`src/rtl/player_anim_ctrl_pkg.sv`:
```
// Shared definitions for the player sprite animation controller:
// state encoding, button bit positions and frame-map base offsets.
package player_anim_ctrl_pkg;

    typedef enum logic [1:0] {
        ANIM_IDLE  = 2'd0,
        ANIM_WALK  = 2'd1,
        ANIM_PUNCH = 2'd2,
        ANIM_KICK  = 2'd3
    } anim_state_t;

    localparam int unsigned BTN_LEFT  = 1;
    localparam int unsigned BTN_RIGHT = 2;
    localparam int unsigned BTN_PUNCH = 3;
    localparam int unsigned BTN_KICK  = 4;

    localparam int unsigned STAND_FRAME = 0;

    function automatic int unsigned walk_base();
        return STAND_FRAME + 1;
    endfunction

    function automatic int unsigned punch_base(input int unsigned walk_frames);
        return walk_base() + walk_frames;
    endfunction

    function automatic int unsigned kick_base(input int unsigned walk_frames,
                                              input int unsigned punch_frames);
        return punch_base(walk_frames) + punch_frames;
    endfunction

endpackage

```
`src/rtl/anim_tick_gen.sv`:
```
// Frame-rate tick generator: counts 0..FRAME_TICKS-1 and flags the last count.
// A synchronous clear restarts the frame period from zero.
module anim_tick_gen #(
    parameter int unsigned FRAME_TICKS = 15_000_000
) (
    input  logic clk,
    input  logic rst,
    input  logic clear,
    output logic tick
);

    localparam int unsigned CNT_W = (FRAME_TICKS > 1) ? $clog2(FRAME_TICKS) : 1;
    localparam logic [CNT_W-1:0] LAST = CNT_W'(FRAME_TICKS - 1);

    logic [CNT_W-1:0] cnt;

    assign tick = (cnt == LAST);

    always_ff @(posedge clk or posedge rst) begin
        if (rst)
            cnt <= '0;
        else if (clear || tick)
            cnt <= '0;
        else
            cnt <= cnt + CNT_W'(1);
    end

endmodule

```
`src/rtl/player_anim_ctrl.sv`:
```
// Player sprite animation controller: selects idle/walk/punch/kick frames
// from button inputs and forwards the matching frame ROM pixel.
module player_anim_ctrl
    import player_anim_ctrl_pkg::*;
#(
    parameter int unsigned FRAME_TICKS  = 15_000_000,
    parameter int unsigned WALK_FRAMES  = 2,
    parameter int unsigned PUNCH_FRAMES = 3,
    parameter int unsigned KICK_FRAMES  = 3,
    parameter int unsigned PIX_W        = 12,
    localparam int unsigned NUM_FRAMES  = 1 + WALK_FRAMES + PUNCH_FRAMES + KICK_FRAMES,
    localparam int unsigned FID_W       = $clog2(NUM_FRAMES)
) (
    input  logic                        clk,
    input  logic                        rst,
    input  logic [6:0]                  player_inputs,
    input  logic [NUM_FRAMES*PIX_W-1:0] frame_pixels,
    output logic [PIX_W-1:0]            pixel_data,
    output logic [FID_W-1:0]            frame_id,
    output logic [1:0]                  anim_state,
    output logic                        attack_active,
    output logic                        anim_done
);

    localparam int unsigned IDX_W      = 3;
    localparam int unsigned WALK_BASE  = walk_base();
    localparam int unsigned PUNCH_BASE = punch_base(WALK_FRAMES);
    localparam int unsigned KICK_BASE  = kick_base(WALK_FRAMES, PUNCH_FRAMES);
    localparam logic [IDX_W-1:0] WALK_LAST  = IDX_W'(WALK_FRAMES - 1);
    localparam logic [IDX_W-1:0] PUNCH_LAST = IDX_W'(PUNCH_FRAMES - 1);
    localparam logic [IDX_W-1:0] KICK_LAST  = IDX_W'(KICK_FRAMES - 1);

    anim_state_t       state_q, state_d;
    logic [IDX_W-1:0]  walk_q, walk_d, atk_q, atk_d;
    logic [FID_W-1:0]  frame_id_q, fid_d;
    logic [PIX_W-1:0]  pixel_q, pix_sel;
    logic              attack_q, done_q, done_d;
    logic              prev_punch, prev_kick, rst_q;
    logic              tick, clear;
    logic              walk_req, punch_edge, kick_edge;
    logic              unused_btns;

    assign unused_btns = ^{player_inputs[6:5], player_inputs[0]};

    assign walk_req = player_inputs[BTN_LEFT] ^ player_inputs[BTN_RIGHT];
    // rst_q masks the first cycle after reset so a button held through reset
    // is loaded into the edge register instead of being seen as a new press.
    assign punch_edge = player_inputs[BTN_PUNCH] & ~prev_punch & ~rst_q;
    assign kick_edge  = player_inputs[BTN_KICK]  & ~prev_kick  & ~rst_q;

    anim_tick_gen #(
        .FRAME_TICKS (FRAME_TICKS)
    ) u_tick (
        .clk   (clk),
        .rst   (rst),
        .clear (clear),
        .tick  (tick)
    );

    always_comb begin
        state_d = state_q;
        walk_d  = walk_q;
        atk_d   = atk_q;
        clear   = 1'b0;
        done_d  = 1'b0;
        case (state_q)
            ANIM_IDLE, ANIM_WALK: begin
                if (punch_edge || kick_edge) begin
                    state_d = punch_edge ? ANIM_PUNCH : ANIM_KICK;
                    walk_d  = '0;
                    atk_d   = '0;
                    clear   = 1'b1;
                end else if (walk_req) begin
                    state_d = ANIM_WALK;
                    if (state_q == ANIM_WALK && tick)
                        walk_d = (walk_q == WALK_LAST) ? '0 : walk_q + IDX_W'(1);
                end else begin
                    state_d = ANIM_IDLE;
                    walk_d  = '0;
                end
            end
            default: begin
                if (tick) begin
                    if (atk_q == ((state_q == ANIM_PUNCH) ? PUNCH_LAST : KICK_LAST)) begin
                        state_d = walk_req ? ANIM_WALK : ANIM_IDLE;
                        atk_d   = '0;
                        done_d  = 1'b1;
                    end else begin
                        atk_d = atk_q + IDX_W'(1);
                    end
                end
            end
        endcase
    end

    always_comb begin
        case (state_d)
            ANIM_WALK:  fid_d = FID_W'(WALK_BASE  + 32'(walk_d));
            ANIM_PUNCH: fid_d = FID_W'(PUNCH_BASE + 32'(atk_d));
            ANIM_KICK:  fid_d = FID_W'(KICK_BASE  + 32'(atk_d));
            default:    fid_d = FID_W'(STAND_FRAME);
        endcase
    end

    always_comb begin
        pix_sel = '0;
        for (int unsigned k = 0; k < NUM_FRAMES; k++)
            if (frame_id_q == FID_W'(k))
                pix_sel = frame_pixels[k*PIX_W +: PIX_W];
    end

    always_ff @(posedge clk or posedge rst) begin
        if (rst) begin
            state_q    <= ANIM_IDLE;
            walk_q     <= '0;
            atk_q      <= '0;
            frame_id_q <= '0;
            attack_q   <= 1'b0;
            done_q     <= 1'b0;
            pixel_q    <= '0;
            prev_punch <= 1'b0;
            prev_kick  <= 1'b0;
            rst_q      <= 1'b1;
        end else begin
            state_q    <= state_d;
            walk_q     <= walk_d;
            atk_q      <= atk_d;
            frame_id_q <= fid_d;
            attack_q   <= (state_d == ANIM_PUNCH) || (state_d == ANIM_KICK);
            done_q     <= done_d;
            pixel_q    <= pix_sel;
            prev_punch <= player_inputs[BTN_PUNCH];
            prev_kick  <= player_inputs[BTN_KICK];
            rst_q      <= 1'b0;
        end
    end

    assign pixel_data    = pixel_q;
    assign frame_id      = frame_id_q;
    assign anim_state    = state_q;
    assign attack_active = attack_q;
    assign anim_done     = done_q;

endmodule
```
`config.mk`:
```
export PLATFORM = asap7
export DESIGN_NAME = player_anim_ctrl
export DESIGN_NICKNAME = d
export VERILOG_FILES = /design/src/rtl/player_anim_ctrl_pkg.sv /design/src/rtl/anim_tick_gen.sv /design/src/rtl/player_anim_ctrl.sv
export SDC_FILE = /design/constraint.sdc
export NUM_CORES = 1
export LEC_CHECK = 0
export BUFFER_PORTS_ARGS = -buffer_cell BUFx2_ASAP7_75t_R
export CAP_MARGIN = 20
export CORE_MARGIN = 3
export CORE_UTILIZATION = 53
export CORNER = WC
export DETAILED_ROUTE_END_ITERATION = 10
export GPL_TIMING_DRIVEN = 0
export PLACE_DENSITY_LB_ADDON = 0.15
export SLEW_MARGIN = 20
export SYNTH_ARGS = -nofsm -noshare
export SYNTH_HDL_FRONTEND = slang
export SYNTH_HIERARCHICAL = 1
export SYNTH_MINIMUM_KEEP_SIZE = 0
export SYNTH_SLANG_ARGS = --single-unit
```
`constraint.sdc`:
```
# times in ps, capacitances in fF
create_clock -name clk -period 780 [get_ports clk]
set_input_delay 156 -clock clk [delete_from_list [all_inputs] [get_ports clk]]
set_output_delay 156 -clock clk [all_outputs]
set_load 1 [all_outputs]
```
`asap7_excerpts/config.mk`:
```
# From asap7/config.mk (excerpt)
# A value set with ?= is a default, which the design's own settings replace.
export DONT_USE_CELLS          = *x1p*_ASAP7* *xp*_ASAP7*
export DONT_USE_CELLS          += SDF* ICG*
export MIN_ROUTING_LAYER       ?= M2
export MIN_CLK_ROUTING_LAYER   ?= M4
export MAX_ROUTING_LAYER       ?= M7
```
`asap7_excerpts/tech.lef`:
```
# From asap7/lef/asap7_tech_1x_201209.lef (excerpt)
LAYER M2
  TYPE ROUTING ;
  DIRECTION HORIZONTAL ;
  WIDTH 0.018 ;
  PITCH 0.045 0.036 ;
END M2
LAYER M3
  TYPE ROUTING ;
  DIRECTION VERTICAL ;
  PITCH 0.036 ;
  WIDTH 0.018 ;
END M3
LAYER M4
  TYPE ROUTING ;
  DIRECTION HORIZONTAL ;
  PITCH 0.048 ;
  WIDTH 0.024 ;
END M4
LAYER M5
  TYPE ROUTING ;
  DIRECTION VERTICAL ;
  PITCH 0.048 ;
  WIDTH 0.024 ;
END M5
LAYER M6
  TYPE ROUTING ;
  DIRECTION HORIZONTAL ;
  PITCH 0.064 ;
  WIDTH 0.032 ;
END M6
LAYER M7
  TYPE ROUTING ;
  DIRECTION VERTICAL ;
  PITCH 0.064 ;
  WIDTH 0.032 ;
  TYPE ROUTING ;
  DIRECTION VERTICAL ;
END M7
# From asap7/lef/asap7sc7p5t_28_R_1x_220121a.lef (excerpt)
SITE asap7sc7p5t
  CLASS CORE ;
  SIZE 0.054 BY 0.270 ;
END asap7sc7p5t
```
`asap7_excerpts/setRC.tcl`:
```
# From asap7/setRC.tcl (excerpt)
# Resistance in kohm and capacitance in fF, per um of wire. Final timing uses extracted values instead.
set_layer_rc -layer M2 -resistance 4.62311E-02 -capacitance 1.84542E-01
set_layer_rc -layer M3 -resistance 3.63251E-02 -capacitance 1.53955E-01
set_layer_rc -layer M4 -resistance 2.03083E-02 -capacitance 1.89434E-01
set_layer_rc -layer M5 -resistance 1.93005E-02 -capacitance 1.71593E-01
set_layer_rc -layer M6 -resistance 1.18619E-02 -capacitance 1.76146E-01
set_layer_rc -layer M7 -resistance 1.25311E-02 -capacitance 1.47030E-01
set_wire_rc -signal -resistance 3.23151E-02 -capacitance 1.73323E-01
set_wire_rc -clock -resistance 5.13971E-02 -capacitance 1.44549E-01
```
`asap7_excerpts/cells.lib`:
```
/* An excerpt, not the whole library; the values are those that the flow read. It holds, for a
   selection of cell families, the type with the most total area after synthesis of run 1. Some
   cells of the worst setup path after synthesis of run 1 are included. Some of that path's arcs
   have their delay table, with only the index points near the path's slews and loads. Of an arc's
   conditions, only those that set its delay on the path are kept. All files have the units and
   conditions of the first. Other cells, attributes and tables are omitted. */
/* asap7/lib/NLDM/asap7sc7p5t_AO_RVT_SS_nldm_211120.lib.gz */
library (asap7sc7p5t_AO_RVT_SS_nldm_211120) {
  delay_model : table_lookup;
  capacitive_load_unit (1,ff);
  leakage_power_unit : "1pW";
  time_unit : "1ps";
  voltage_unit : "1V";
  nom_temperature : 100;
  nom_voltage : 0.63;
  operating_conditions (PVT_0P63V_100C) {
    process : 1;
    temperature : 100;
    voltage : 0.63;
  }
  lu_table_template (delay_template_7x7_x1) {
    variable_1 : input_net_transition;
    variable_2 : total_output_net_capacitance;
  }
  cell (AO32x1_ASAP7_75t_R) {
    area : 0.11664;
    leakage_power () {
      value : 1602.66;
    }
    pin (Y) {
      direction : output;
      function : "(A1 * A2 * A3) + (B1 * B2)";
      max_capacitance : 46.08;
      timing () {
        related_pin : "A3";
        timing_sense : positive_unate;
        timing_type : combinational;
        when : "(A1 * A2 * B1 * !B2)";
        cell_rise (delay_template_7x7_x1) {
          index_1 ("5, 10, 20, 40");
          index_2 ("0.72, 1.44, 2.88");
          values ( \
            "33.3711, 39.2808, 49.5612", \
            "34.5884, 40.4984, 50.7772", \
            "36.7287, 42.633, 52.9088", \
            "40.5242, 46.4387, 56.7447" \
          );
        }
      }
    }
    pin (A1) {
      direction : input;
      capacitance : 0.466978;
    }
    pin (A2) {
      direction : input;
      capacitance : 0.382854;
    }
    pin (A3) {
      direction : input;
      capacitance : 0.431154;
    }
    pin (B1) {
      direction : input;
      capacitance : 0.415392;
    }
    pin (B2) {
      direction : input;
      capacitance : 0.373094;
    }
  }
}
/* asap7/lib/NLDM/asap7sc7p5t_INVBUF_RVT_SS_nldm_220122.lib.gz */
library (asap7sc7p5t_INVBUF_RVT_SS_nldm_211120) {
  lu_table_template (delay_template_7x7_x1) {
    variable_1 : input_net_transition;
    variable_2 : total_output_net_capacitance;
  }
  cell (INVx1_ASAP7_75t_R) {
    area : 0.04374;
    pin (Y) {
      direction : output;
      function : "!A";
      max_capacitance : 46.08;
      timing () {
        related_pin : "A";
        timing_sense : negative_unate;
        timing_type : combinational;
        cell_rise (delay_template_7x7_x1) {
          index_1 ("20, 40");
          index_2 ("0.72, 1.44, 2.88");
          values ( \
            "15.21, 20.0288, 29.3156", \
            "20.1677, 26.8262, 36.9058" \
          );
        }
      }
    }
    pin (A) {
      direction : input;
      capacitance : 0.578766;
    }
  }
}
/* asap7/lib/NLDM/asap7sc7p5t_OA_RVT_SS_nldm_211120.lib.gz */
library (asap7sc7p5t_OA_RVT_SS_nldm_211120) {
  lu_table_template (delay_template_7x7_x1) {
    variable_1 : input_net_transition;
    variable_2 : total_output_net_capacitance;
  }
  cell (OA211x2_ASAP7_75t_R) {
    area : 0.11664;
    pin (Y) {
      direction : output;
      function : "(A1 * B * C) + (A2 * B * C)";
      max_capacitance : 92.16;
      timing () {
        related_pin : "C";
        timing_sense : positive_unate;
        timing_type : combinational;
        when : "(A1 * A2 * B)";
        cell_fall (delay_template_7x7_x1) {
          index_1 ("20, 40, 80");
          index_2 ("1.44, 2.88");
          values ( \
            "60.2558, 66.5479", \
            "67.6786, 73.9354", \
            "82.7357, 88.9136" \
          );
        }
      }
    }
    pin (A1) {
      direction : input;
      capacitance : 0.452518;
    }
    pin (A2) {
      direction : input;
      capacitance : 0.481403;
    }
    pin (B) {
      direction : input;
      capacitance : 0.364942;
    }
    pin (C) {
      direction : input;
      capacitance : 0.375156;
    }
  }
}
/* asap7/lib/NLDM/asap7sc7p5t_SEQ_RVT_SS_nldm_220123.lib */
library (asap7sc7p5t_SEQ_RVT_SS_nldm_220123) {
  lu_table_template (delay_template_7x7) {
    variable_1 : input_net_transition;
    variable_2 : total_output_net_capacitance;
  }
  cell (DFFASRHQNx1_ASAP7_75t_R) {
    area : 0.37908;
    leakage_power () {
      value : 4004.39;
    }
    pin (QN) {
      direction : output;
      function : "IQN";
      max_capacitance : 46.08;
      timing () {
        related_pin : "CLK";
        timing_sense : non_unate;
        timing_type : rising_edge;
        cell_fall (delay_template_7x7) {
          index_1 ("5, 10, 20");
          index_2 ("2.88, 5.76");
          values ( \
            "103.894, 124.444", \
            "105.75, 126.286", \
            "109.433, 129.978" \
          );
        }
      }
    }
    pin (CLK) {
      direction : input;
      capacitance : 0.433982;
    }
    pin (D) {
      direction : input;
      capacitance : 0.527811;
    }
    pin (RESETN) {
      direction : input;
      capacitance : 0.704025;
    }
    pin (SETN) {
      direction : input;
      capacitance : 1.02641;
    }
    ff (IQN,IQNN) {
      clear : "!SETN";
      clocked_on : "CLK";
      next_state : "!D";
      preset : "!RESETN";
    }
  }
}
/* asap7/lib/NLDM/asap7sc7p5t_SIMPLE_RVT_SS_nldm_211120.lib.gz */
library (asap7sc7p5t_SIMPLE_RVT_SS_nldm_211120) {
  lu_table_template (delay_template_7x7_x1) {
    variable_1 : input_net_transition;
    variable_2 : total_output_net_capacitance;
  }
  cell (NOR3x1_ASAP7_75t_R) {
    area : 0.16038;
    pin (Y) {
      direction : output;
      function : "(!A * !B * !C)";
      max_capacitance : 46.08;
      timing () {
        related_pin : "C";
        timing_sense : negative_unate;
        timing_type : combinational;
        cell_rise (delay_template_7x7_x1) {
          index_1 ("10, 20, 40");
          index_2 ("0.72, 1.44");
          values ( \
            "19.291, 23.9833", \
            "21.8803, 26.598", \
            "25.4765, 30.6285" \
          );
        }
      }
    }
    pin (A) {
      direction : input;
      capacitance : 1.23665;
    }
    pin (B) {
      direction : input;
      capacitance : 1.19875;
    }
    pin (C) {
      direction : input;
      capacitance : 1.15363;
    }
  }
  cell (OR3x1_ASAP7_75t_R) {
    area : 0.08748;
    leakage_power () {
      value : 1201.74;
    }
    pin (Y) {
      direction : output;
      function : "(A) + (B) + (C)";
      max_capacitance : 46.08;
    }
    pin (A) {
      direction : input;
      capacitance : 0.549179;
    }
    pin (B) {
      direction : input;
      capacitance : 0.510903;
    }
    pin (C) {
      direction : input;
      capacitance : 0.511424;
    }
  }
}
```
; Yosys cells after proc, flatten, opt, wreduce, memory -nomap -nowiden
; Cells that the tools add are included.
[word_totals]
reg_bits = 53
inputBits = 117
output_inout_bits = 20
[op_classes]
eq_ne = 15
mux = 31
add_sub_neg = 6
n_reduce_logical = 7
bitwise_logic = 8
[op_table]
columns = cell, count
row1 = $mux 12, 9
row2 = $mux 3, 9
row3 = $add 24x1->24 const B, 1
row4 = $eq 24x24->1 const B, 1
row5 = $mux 24, 1
row6 = $eq 4x3->1 const B, 4
row7 = $pmux 4 s3, 1
row8 = $eq 4x2->1 const B, 2
row9 = $mux 2, 4
row10 = $mux 1, 7
row11 = $add 3x1->3 const B, 2
row12 = $add 1x3->4 const A, 1
row13 = $add 2x3->4 const A, 1
row14 = $add 3x3->4 const A, 1
row15 = $and 1x1->1, 4
row16 = $eq 2x1->1 const B, 2
row17 = $eq 2x2->1 const B, 2
row18 = $eq 4x1->1 const B, 1
row19 = $eq 4x4->1 const B, 1
row20 = $logic_not 4->1, 1
row21 = $eq 3x1->1 const B, 1
row22 = $eq 3x2->1 const B, 1
row23 = $logic_or 1x1->1, 3
row24 = $not 1->1, 3
row25 = 4 further kinds, 4

; Longest topological paths before layout
; Gate-level depths: netlist of run 1.
[logic_depth]
ltp_word = 10
depth_mapped = 12
mapped_depth_nobuf = 11

; Modules after synthesis
; Netlist of run 1, hierarchy kept.
[modules_own_cells]
columns = mod, cells_per_inst, seq_area_each_um2, instances, area_per_inst_um2
row1 = player_anim_ctrl, 225, 10.614, 1, 30.968
row2 = anim_tick_gen, 157, 9.098, 1, 22.176

; Least setup slack after synthesis of run 1
; OpenSTA, ideal clock, no wires.
[synth_timing]
path_kind = register -> register
from = reg u_tick.cnt[0]
to = reg frame_id_q[1] (netlist: frame_id[1])
slack_ps = 109.0
path_buffers = 2
setup_time_ps = 33.0
path_stages_with_launch = 13
required_time_ps = 747.0
arrival_ps = 638.1
cell_sequence = DFFASRHQNx1 OR5x1 OR2x2 OR3x1 NOR3x1 BUFx3 INVx1 OA21x2 OR5x1 OA211x2 INVx1 AO32x1 BUFx3
[synth_via]
elab_chain_cells = 8
[synth_rtl]
columns = element, line
row1 = start: declaration, anim_tick_gen.sv:15  ; logic [CNT_W-1:0] cnt;
row2 = start signal: assignment, anim_tick_gen.sv:25  ; cnt <= cnt + CNT_W'(1);
row3 = $eq 24x24->1 *, anim_tick_gen.sv:17  ; assign tick = (cnt == LAST);
row4 = net tick, player_anim_ctrl.sv:39  ; logic tick, clear;
row5 = $logic_and 1x1->1, player_anim_ctrl.sv:75  ; if (state_q == ANIM_WALK && tick)
row6 = $mux 3, player_anim_ctrl.sv:75
row7 = $mux 3, player_anim_ctrl.sv:73  ; end else if (walk_req) begin
row8 = $mux 3, player_anim_ctrl.sv:68  ; if (punch_edge || kick_edge) begin
row9 = $mux 3, player_anim_ctrl.sv:66  ; case (state_q)
row10 = $add 1x3->4, player_anim_ctrl.sv:98  ; ANIM_WALK: fid_d = FID_W'(WALK_BASE + 32'(walk_d));
row11 = $pmux 4 s3 *, player_anim_ctrl.sv:97  ; case (state_d)
row12 = net fid_d[1], player_anim_ctrl.sv:35  ; logic [FID_W-1:0] frame_id_q, fid_d;
row13 = end signal: assignment, player_anim_ctrl.sv:128  ; frame_id_q <= fid_d;
row14 = end: declaration, player_anim_ctrl.sv:35
; The timed path passes the listed nets; every way through them passes the cells marked *.

; Final worst setup path of run 1
; Same ends and word-level chain as after synthesis.

; The excerpt's cells in the synthesized netlist of run 1
[synth_cell_usage]
columns = cell, count, area_um2
row1 = DFFASRHQNx1, 52, 19.712
row2 = AO32x1, 26, 3.033
row3 = OR3x1, 27, 2.362
row4 = INVx1, 44, 1.925
row5 = OA211x2, 10, 1.166
row6 = NOR3x1, 4, 0.642
row7 = types not in the excerpt (33), 219, 24.305
row8 = total, 382, 53.144

; Cell delays on the worst setup path before layout of run 1
; OpenSTA, ideal clock, no wires.
[synth_launch]
path_kind = register -> register
launch_clk_at_ps = 0.0
[synth_path_arcs]
columns = cell, arc, edge_in_out, in_slew_ps, fanout, output_load_fF, arc_delay_ps
row1 = DFFASRHQNx1, CLK->QN, rise->fall, 0.0, 6, 3.88, 109.2
row2 = OR5x1, A->Y, fall->fall, 69.5, 4, 2.39, 86.7
row3 = OR2x2, B->Y, fall->fall, 44.4, 3, 1.97, 48.1
row4 = OR3x1, A->Y, fall->fall, 21.1, 1, 1.15, 46.8
row5 = NOR3x1, C->Y, fall->rise, 23.2, 1, 0.59, 21.6
row6 = BUFx3, A->Y, rise->rise, 24.7, 9, 5.58, 38.7
row7 = INVx1, A->Y, rise->fall, 32.7, 4, 2.40, 26.5
row8 = OA21x2, A2->Y, fall->fall, 30.7, 1, 0.43, 39.9
row9 = OR5x1, C->Y, fall->fall, 13.6, 5, 2.34, 83.0
row10 = OA211x2, C->Y, fall->fall, 43.4, 1, 0.58, 65.2
row11 = INVx1, A->Y, fall->rise, 20.1, 1, 0.43, 13.3
row12 = AO32x1, A3->Y, rise->rise, 13.4, 1, 0.59, 34.2
row13 = BUFx3, A->Y, rise->rise, 20.4, 1, 0.53, 24.9
[synth_path_end]
arrival_ps = 638.1
required_time_ps = 747.0
slack_ps = 109.0

==> results of run 1 <==
## cells by family (layout without fill, tap and decap cells)
| family | after synthesis | count (layout) | synth area share |
|---|---|---|---|
| AND/OR/NAND/NOR | 141 | 141 | 0.253 |
| XOR/XNOR | 8 | 8 | 0.0241 |
| AO/OA/AOI/OAI | 99 | 99 | 0.257 |
| flip-flops | 52 | 52 | 0.371 |
| buffers and inverters | 79 | 221 | 0.0925 |
| other | 3 | 53 | 0.00247 |
## sequential cells by signal (all words and copies together) (netlist names)
name and count:
u_tick/cnt 24, rst_q 1, prev_kick 1, anim_done 1
walk_q 3, anim_state 1, atk_q 3, frame_id 4
attack_active 1, pixel_data 12, prev_punch 1
## area by class of cell
cell class                      count  area (µm²)  share of cell area
Timing Repair Buffer              134        9.93               0.146
Tie cell                           53        2.32              0.0340
Clock inverter                      2       0.160             0.00235
Inverter                           48        2.20              0.0323
Sequential cell                    52        19.7               0.289
Buffer                             31        2.74              0.0402
Tap cell                           72        2.10              0.0308
Multi-Input combinational cell    248        28.4               0.417
Clock buffer                        6       0.569             0.00835
## report_power, final
| part | internal (mW) | switching (mW) | total, mW |
|---|---|---|---|
| clock | 0.0105 | 0.0198 | 0.0303 |
| combinational | 0.00684 | 0.00538 | 0.0129 |
| sequential | 0.0383 | 0.000148 | 0.0385 |
## layout by cell type (no fill, tap or decap), types with 8 or more instances in the layout
cell,n
AO221x1,12
AO32x1,26
NAND2x1,20
OR4x1,15
OR3x1,27
AO222x2,10
BUFx2,160
TIEHIx1,52
OR2x2,9
AND3x1,25
AO21x1,11
OA211x2,10
AND4x1,9
DFFASRHQNx1,52
INVx1,42
NOR2x1,8
AND2x2,16
## worst min path at each step
stage,end,depth (start not counted)
2_1_floorplan,u_tick/cnt[3]$_DFF_PP0_,2
3_3_place_gp,u_tick/cnt[3]$_DFF_PP0_,2
3_5_place_dp,u_tick/cnt[4]$_DFF_PP0_,2
4_1_cts,prev_punch$_DFF_PP0_,1
5_1_grt,prev_punch$_DFF_PP0_,1
6_report,prev_punch$_DFF_PP0_,1
## through the flow
step	setup slack [ps]	hold slack [ps]	instance area, µm²
2_1_floorplan	109	104	55.3
3_3_place_gp	70.3	108	67.1
3_5_place_dp	68.5	110	67.4
4_1_cts	46.2	60.5	68.1
5_1_grt	24.6	54.4	68.1
6_report	38.9	64.1	68.1
## worst max-delay path: stages (launching register included)
cell         delay [ps]
DFFASRHQNx1         139
OR5x1                94
OR2x2                51
OR3x1                50
NOR3x1               23
BUFx3                41
INVx1                32
OA21x2               42
OR5x1                89
OA211x2              69
INVx1                14
AO32x1               37
BUFx3                27
## routing by layer
layer / up-vias / wire length (µm)
M7: - / 0
M3: 438 / 700
M4: 67 / 269
M5: 0 / 98
M1: 1747 / -
M6: 0 / 0
M2: 2500 / 566
==> results.toml, run 1 <==
[placed_design]
gp_congestion = 0.563
dpl.hpwl_mm = 1.37
port_buffers = 133
placed_cells = 638

[yosys]
synth_top_area_frac = 0.371
syn_inst = 382
ys_top_cells_by_count = "DFFASRHQNx1, INVx1, OR3x1, AO32x1, AND3x1"
synth_top_flop_cell = "DFFASRHQNx1"
yosysMostFrequentCell = "DFFASRHQNx1"
synthTopCellsByArea = "DFFASRHQNx1, AO32x1, OR3x1, AND3x1, INVx1"
ys_ff_latch = 52
ys_types = 39
yosysTopAreaCell = "DFFASRHQNx1"
yosysSeqAreaShare = 0.371
netlist_area_um2 = 53.1
synth-async-reset-ratio = 1.00
yosysWarnings = 33
syn_area_per_cell_um2 = 0.139

[route]
drtAntennaViolNets = 0
first_pass_iters = 4
via_count = 4752
drc = 0
routedWlPerCell_um = 2.53
dr.first_iter.drc_count = 140
viasPerCell = 7.36
routed_wl_mm = 1.63

[setup_path]
critical_path_class = "reg2reg"
cp.required_ps = 842
reg2reg_depth = 12
crit_start = "u_tick/cnt[0]$_DFF_PP0_"
critPathLaunchType = "flip-flop"
timing.rr.end = "frame_id[1]$_DFF_PP0_"
arrival_ps = 803
regToRegStartpoint = "u_tick/cnt[0]$_DFF_PP0_"
r2r_setup_slack_ps = 39
endpoint = "frame_id[1]$_DFF_PP0_"
end_kind = "flip-flop"
path_max_fanout = 9

[cells_and_area]
final_core_util = 0.705
fin_nets = 690
fillers = 546
antenna_cells = 0
final_cells = 646
drive_above_1_share = 0.439
area_growth_pct = 28.2

[global_routing]
gr-total-overflow = 0
gr-usage-m3 = 0.131
grt_first_pass_wirelength_mm = 2.42
grt_use_m4 = 0.0423
grt_busiest_layer = "M2"
m2_usage = 0.159
global_route.usage.total = 0.0733
grt_max_degree = 25
first_global_vias = 4230

[sta]
finalCritPeriodShare = 0.950
fmax_ghz = 1.35
skew_ps = 14.0
rsz0062_at_grt = "false"
fin_crit_ps = 741
slew_violations = 0
hold_violations = 0
worst_pin_slew_ps = 162
finalSetupTns_ps = 0
finalSetupViolations = 0
maxSlewHeadroom = 0.492

[pwr]
powerDensity_nw_per_um2 = 1200
ir_drop_uv = 628
p_leak_nw = 818
power.total_mw = 0.0817

[clocking]
cts_root_buffer = "BUFx2"
postCtsSetupBuffers = 0
cts_sinks = 52
clockBufferDepth = 2
cts_resized = 0
cts_tree = "done"
clk_latency_ps = 91
numCtsBuffers = 5
h-tree-depth = 2
cts.clk_slew.worst_paths_ps = 80
ctsHoldBuffers = 0

[die]
ios = 137
initial_core_util = 0.550
coreArea_um2 = 96.6
dieArea_um2 = 256
die_y_um = 16.0
rows = 36
dieWidth_um = 16.0

[min_path]
min_from = "player_inputs[3]"
min_path_type = "in2reg"

[status]
run_status = "finished clean"

[flow_run]
drv_cap = 0
Note: power is estimated with default switching activity, not from simulation.
==> inputs of run 2 (changes only) <==
--- a/config.mk
+++ b/config.mk
@@ -5,6 +5,7 @@
 export SDC_FILE = /design/constraint.sdc
 export NUM_CORES = 1
 export LEC_CHECK = 0
+export ABC_AREA = 1
 export BUFFER_PORTS_ARGS = -buffer_cell BUFx2_ASAP7_75t_R
 export CAP_MARGIN = 20
 export CORE_MARGIN = 3
@@ -16,6 +17,4 @@
 export SLEW_MARGIN = 20
 export SYNTH_ARGS = -nofsm -noshare
 export SYNTH_HDL_FRONTEND = slang
-export SYNTH_HIERARCHICAL = 1
-export SYNTH_MINIMUM_KEEP_SIZE = 0
 export SYNTH_SLANG_ARGS = --single-unit
==> results.toml, run 2 <==
[sta]
finalSetupViolations = 0
worst_pin_slew_ps = 124
setup_slack_ps = 229
maxSlewHeadroom = 0.613
finalSetupTns_ps = 0
finalCritPeriodShare = 0.707
slew_violations = 0
hold_violations = 0
whs_ps = 57.4
rsz0062_at_grt = "false"
fin_crit_ps = 551
fmax_ghz = 1.81
skew_ps = 12.7

[yosys]
yosysTopAreaCell = "DFFASRHQNx1"
synth_top_area_frac = 0.343
synth-async-reset-ratio = 1.00
yosysMostFrequentCell = "INVx1"
synthTopCellsByArea = "DFFASRHQNx1, NAND2x1, NOR2x1, INVx1, AND3x1"
ys_types = 35
netlist_area_um2 = 57.5
ys_top_cells_by_count = "INVx1, NAND2x1, DFFASRHQNx1, NOR2x1, AND3x1"
syn_area_per_cell_um2 = 0.124
yosysWarnings = 1
synth_top_flop_cell = "DFFASRHQNx1"
yosysSeqAreaShare = 0.343
syn_inst = 463
ys_ff_latch = 52

[route]
drc = 0
first_pass_iters = 4
dr.first_iter.drc_count = 129
drtAntennaViolNets = 0
routed_wl_mm = 1.68
viasPerCell = 6.74
routedWlPerCell_um = 2.30
via_count = 4929

[global_routing]
global_route.usage.total = 0.0732
gr-total-overflow = 0
first_global_vias = 4714
grt_first_pass_wirelength_mm = 2.49
grt_max_degree = 23

[cells_and_area]
fin_nets = 773
final_cells = 731
fin_area_um2 = 72.9
top_register = "u_tick.cnt"
largest_register_ffs = 24
final_core_util = 0.703
area_growth_pct = 26.7
layout_common_cells = "BUFx2, INVx1, NAND2x1"
drive_above_1_share = 0.341
antenna_cells = 0
final_common_cell = "BUFx2"

[clocking]
clockBufferDepth = 2
cts_tree = "done"
h-tree-depth = 2
numCtsBuffers = 5
postCtsSetupBuffers = 0
clk_latency_ps = 92
cts.clk_slew.worst_paths_ps = 72
cts_resized = 0
ctsHoldBuffers = 0
cts_sinks = 52
cts_root_buffer = "BUFx2"

[die]
initial_core_util = 0.555
rows = 37
coreArea_um2 = 104
dieArea_um2 = 270
die_y_um = 16.4
dieWidth_um = 16.4
ios = 137

[pwr]
powerDensity_nw_per_um2 = 3230
ir_drop_uv = 1380
power.total_mw = 0.235
p_leak_nw = 773

[setup_path]
end_kind = "flip-flop"
r2r_setup_slack_ps = 229
path_max_fanout = 8
cp.required_ps = 845
arrival_ps = 616
critical_path_class = "reg2reg"
critPathLaunchType = "flip-flop"

[min_path]
min_path_type = "in2reg"

[placed_design]
dpl.hpwl_mm = 1.45
gp_congestion = 0.576
port_buffers = 133
dpl_worst_slack_ps = 220
placed_cells = 723
placed_cell_area_um2 = 72.1

[status]
run_status = "finished clean"

[flow_run]
drv_cap = 0
-- run 2: cell count changes after synthesis, sizes merged, moves of 13 or more --
cell / before / now
NAND2: 20 / 68
NOR2: 8 / 51
INV: 48 / 72
OR3: 27 / 4
AOI21: 2 / 21
BUF: 31 / 15
OAI21: 5 / 18
-- run 2: cell families (layout without fill, tap and decap cells) --
| family | after synthesis | count (layout) | share of synthesized area |
|---|---|---|---|
| xor+xnor | 5 | 5 | 0.0139 |
| flops | 52 | 52 | 0.343 |
| compound gates | 103 | 103 | 0.201 |
| simple gates | 214 | 214 | 0.362 |
| other cells | 2 | 53 | 0.00152 |
| buf+inv | 87 | 230 | 0.0788 |
-- run 2: layer usage --
| layer | routed length [µm] | vias up | global-route usage |
|---|---|---|---|
| M1 | - | 1877 | - |
| M6 | 0 | 0 | 0 |
| M3 | 715 | 351 | 0.130 |
| M7 | 0 | - | 0 |
| M4 | 185 | 98 | 0.0271 |
| M5 | 213 | 0 | 0.0574 |
| M2 | 565 | 2603 | 0.148 |
-- run 2: final timing paths --
kind,end,startpoint,cells past startpoint
hold reg to reg,u_tick.cnt[18]$_DFF_PP0_,u_tick.cnt[18]$_DFF_PP0_,1
setup / recovery,u_tick.cnt[15]$_DFF_PP0_,u_tick.cnt[0]$_DFF_PP0_,10
setup reg to reg,u_tick.cnt[15]$_DFF_PP0_,u_tick.cnt[0]$_DFF_PP0_,10
min in group asynchronous,u_tick.cnt[12]$_DFF_PP0_,rst,2
max in group asynchronous,rst_q$_DFF_PP1_,rst,3
hold / removal,prev_kick$_DFF_PP0_,player_inputs[4],1
-- run 2: worst max-delay path, stage by stage (launching register included) --
cell,delay [ps]
DFFASRHQNx1,132
NOR2x2,34
NAND2x2,28
NOR2x2,33
AND3x1,65
AND3x2,65
NAND2x2,25
NOR2x2,39
INVx1,41
NAND2x1,24
AND3x1,40
-- run 2: cell type report --
type	count	area, µm²
buffer	15	1.22
clock buffer	6	0.569
clock inverter	2	0.160
fill	575	30.7
inverter	72	3.34
multi-input combinational	322	33.2
sequential	52	19.7
tap	74	2.16
tie	53	2.32
timing repair buffer	135	10.2
-- run 2: where the power goes --
group,switching (mW),internal [mW]
sequential,0.0104,0.0688
combinational,0.0632,0.0614
clock,0.0202,0.0105
total,0.0938,0.141
==> inputs of run 3 (changes only) <==
--- a/config.mk
+++ b/config.mk
@@ -9,7 +9,7 @@
 export BUFFER_PORTS_ARGS = -buffer_cell BUFx2_ASAP7_75t_R
 export CAP_MARGIN = 20
 export CORE_MARGIN = 3
-export CORE_UTILIZATION = 53
+export CORE_UTILIZATION = 48
 export CORNER = WC
 export DETAILED_ROUTE_END_ITERATION = 10
 export GPL_TIMING_DRIVEN = 0
==> constraint.sdc (replaced) <==
# times in ps, capacitances in fF
create_clock -name clk -period 450 [get_ports clk]
set_input_delay 90 -clock clk [delete_from_list [all_inputs] [get_ports clk]]
set_output_delay 90 -clock clk [all_outputs]
set_load 1 [all_outputs]
==> results.toml, run 3 (synthesized netlist as in run 2, its figures left out) <==
[die]
die_y_um = 16.9
dieWidth_um = 16.9
initial_core_util = 0.501
rows = 39
ios = 137
coreArea_um2 = 115
dieArea_um2 = 287

[placed_design]
dpl.hpwl_mm = 1.45
placed_cell_area_um2 = 72.5
dpl_worst_slack_ps = -66.0
port_buffers = 133
gp_congestion = 0.574

[global_routing]
first_global_vias = 4998
m2_usage = 0.135
grt_max_degree = 25
grt_busiest_layer = "M2"
gr-usage-m3 = 0.135
grt_first_pass_wirelength_mm = 2.60
grt_use_m4 = 0.0201
gr-total-overflow = 0
global_route.usage.total = 0.0707

[setup_path]
cp.required_ps = 509
slowest_stage = "DFFASRHQNx1"
critPathLaunchType = "flip-flop"
reg2reg_depth = 11
critical_path_class = "reg2reg"
arrival_ps = 548
path_max_fanout = 5
max_stage_delay_ps = 103
path_cells = "INVx2 -> NAND2x1 -> NOR3x1 -> NAND2x2 -> NOR2x2 -> AND2x4 -> OAI21x1 -> NAND2x1 -> AOI21x1 -> NOR2x1 -> OAI21x1"
end_kind = "flip-flop"

[pwr]
p_int_mw = 0.265
powerDensity_nw_per_um2 = 5540
ir_drop_uv = 2870
swShare = 0.388
p_clk_frac = 0.136
p_seq_frac = 0.313
p_leak_nw = 899
power_frac_comb = 0.551
power.switching_mw = 0.169

[route]
dr.first_iter.drc_count = 170
drtAntennaViolNets = 0
first_pass_iters = 4
viasPerCell = 6.59
routed_wl_mm = 1.75
drc = 0
routedWlPerCell_um = 2.21
via_count = 5210

[cells_and_area]
area_growth_pct = 36.3
layout_common_cells = "BUFx2, INVx1, NAND2x1"
fillers = 658
fin_nets = 829
fin_area_um2 = 78.4
drive_above_1_share = 0.412
antenna_cells = 0
largest_register_ffs = 24
top_register = "u_tick.cnt"
final_common_cell = "BUFx2"

[clocking]
h-tree-depth = 2
clk_latency_ps = 86
numCtsBuffers = 5
cts_sinks = 52
clockBufferDepth = 2
cts_root_buffer = "BUFx4"
cts.clk_slew.worst_paths_ps = 45
cts_tree = "done"

[sta]
fmax_ghz = 2.04
slew_violations = 0
finalCritPeriodShare = 1.09
worst_pin_slew_ps = 112
setup_slack_ps = -39.4
skew_ps = 7.16
maxSlewHeadroom = 0.651
fin_crit_ps = 489
finalSetupViolations = 21
hold_violations = 0
whs_ps = 10.3
finalSetupTns_ps = -354
rsz0062_at_grt = "true"

[status]
run_status = "complete, but fails checks"
violations = "setup timing"

[min_path]
min_path_type = "in2async"

[flow_run]
drv_cap = 0
-- run 3: cell count changes in the layout (fill, tap and decap cells not counted), sizes merged --
cell / delta
BUF: +56
-- run 3: worst paths after layout --
check | startpoint | to | slack [ps]
worst min-delay path | rst | u_tick.cnt[12]$_DFF_PP0_ | 10
min in group clk | frame_pixels[98] | pixel_data[2]$_DFF_PP0_ | 27
worst max-delay path | u_tick.cnt[18]$_DFF_PP0_ | frame_id[3]$_DFF_PP0_ | -39
max in group asynchronous | rst | rst_q$_DFF_PP1_ | 346
worst min register to register | u_tick.cnt[21]$_DFF_PP0_ | u_tick.cnt[21]$_DFF_PP0_ | 116
worst max register to register | u_tick.cnt[18]$_DFF_PP0_ | frame_id[3]$_DFF_PP0_ | -39
-- run 3: cell type report --
type | instances | area [µm²] | share of cell area
multi-input combinational | 322 | 33.9 | 0.432
sequential | 52 | 19.7 | 0.251
timing repair buffer | 191 | 14.6 | 0.186
inverter | 72 | 3.47 | 0.0443
tie | 53 | 2.32 | 0.0296
tap | 78 | 2.27 | 0.0290
buffer | 15 | 1.27 | 0.0162
clock buffer | 6 | 0.714 | 0.00911
clock inverter | 2 | 0.160 | 0.00205
-- run 3: metrics by stage --
| stage | power (mW) | cells | utilization |
|---|---|---|---|
| finish | 0.435 | 791 | 0.683 |
| global route | 0.452 | 791 | 0.683 |
| CTS | 0.427 | 770 | 0.666 |
| detailed placement | 0.357 | 727 | 0.631 |
| global placement | 0.353 | 725 | 0.626 |
| floorplan | 0.299 | 514 | - |
-- run 3: metal layers --
metal / wire, µm / vias up
M7: 0 / -
M6: 0 / 0
M5: 243 / 0
M4: 158 / 111
M3: 792 / 356
M2: 554 / 2754
M1: - / 1989
-- run 3: worst max-delay path: cells and delay by family, from the launching register on --
family | cells | cell delay, ps
simple gates | 7 | 259
flops | 1 | 103
compound gates | 3 | 76
buf+inv | 1 | 20
-- run 3: repair_timing --
item	CTS	global route
pin swaps	14	21
endpoints found under the hold margin	0	2
endpoints found under the setup margin	25	30
setup buffers	35	19
resized for setup	12	9
hold buffers	0	2
-- run 3: power by group through the flow --
stage | Clock [mW] | Sequential (mW) | Combinational (mW)
after CTS | 0.0601 | 0.136 | 0.230
after detailed placement | 0 | 0.140 | 0.217
after floorplan | 0 | 0.138 | 0.161
final | 0.0591 | 0.136 | 0.240
after global routing | 0.0631 | 0.138 | 0.251
after global placement | 0 | 0.140 | 0.213
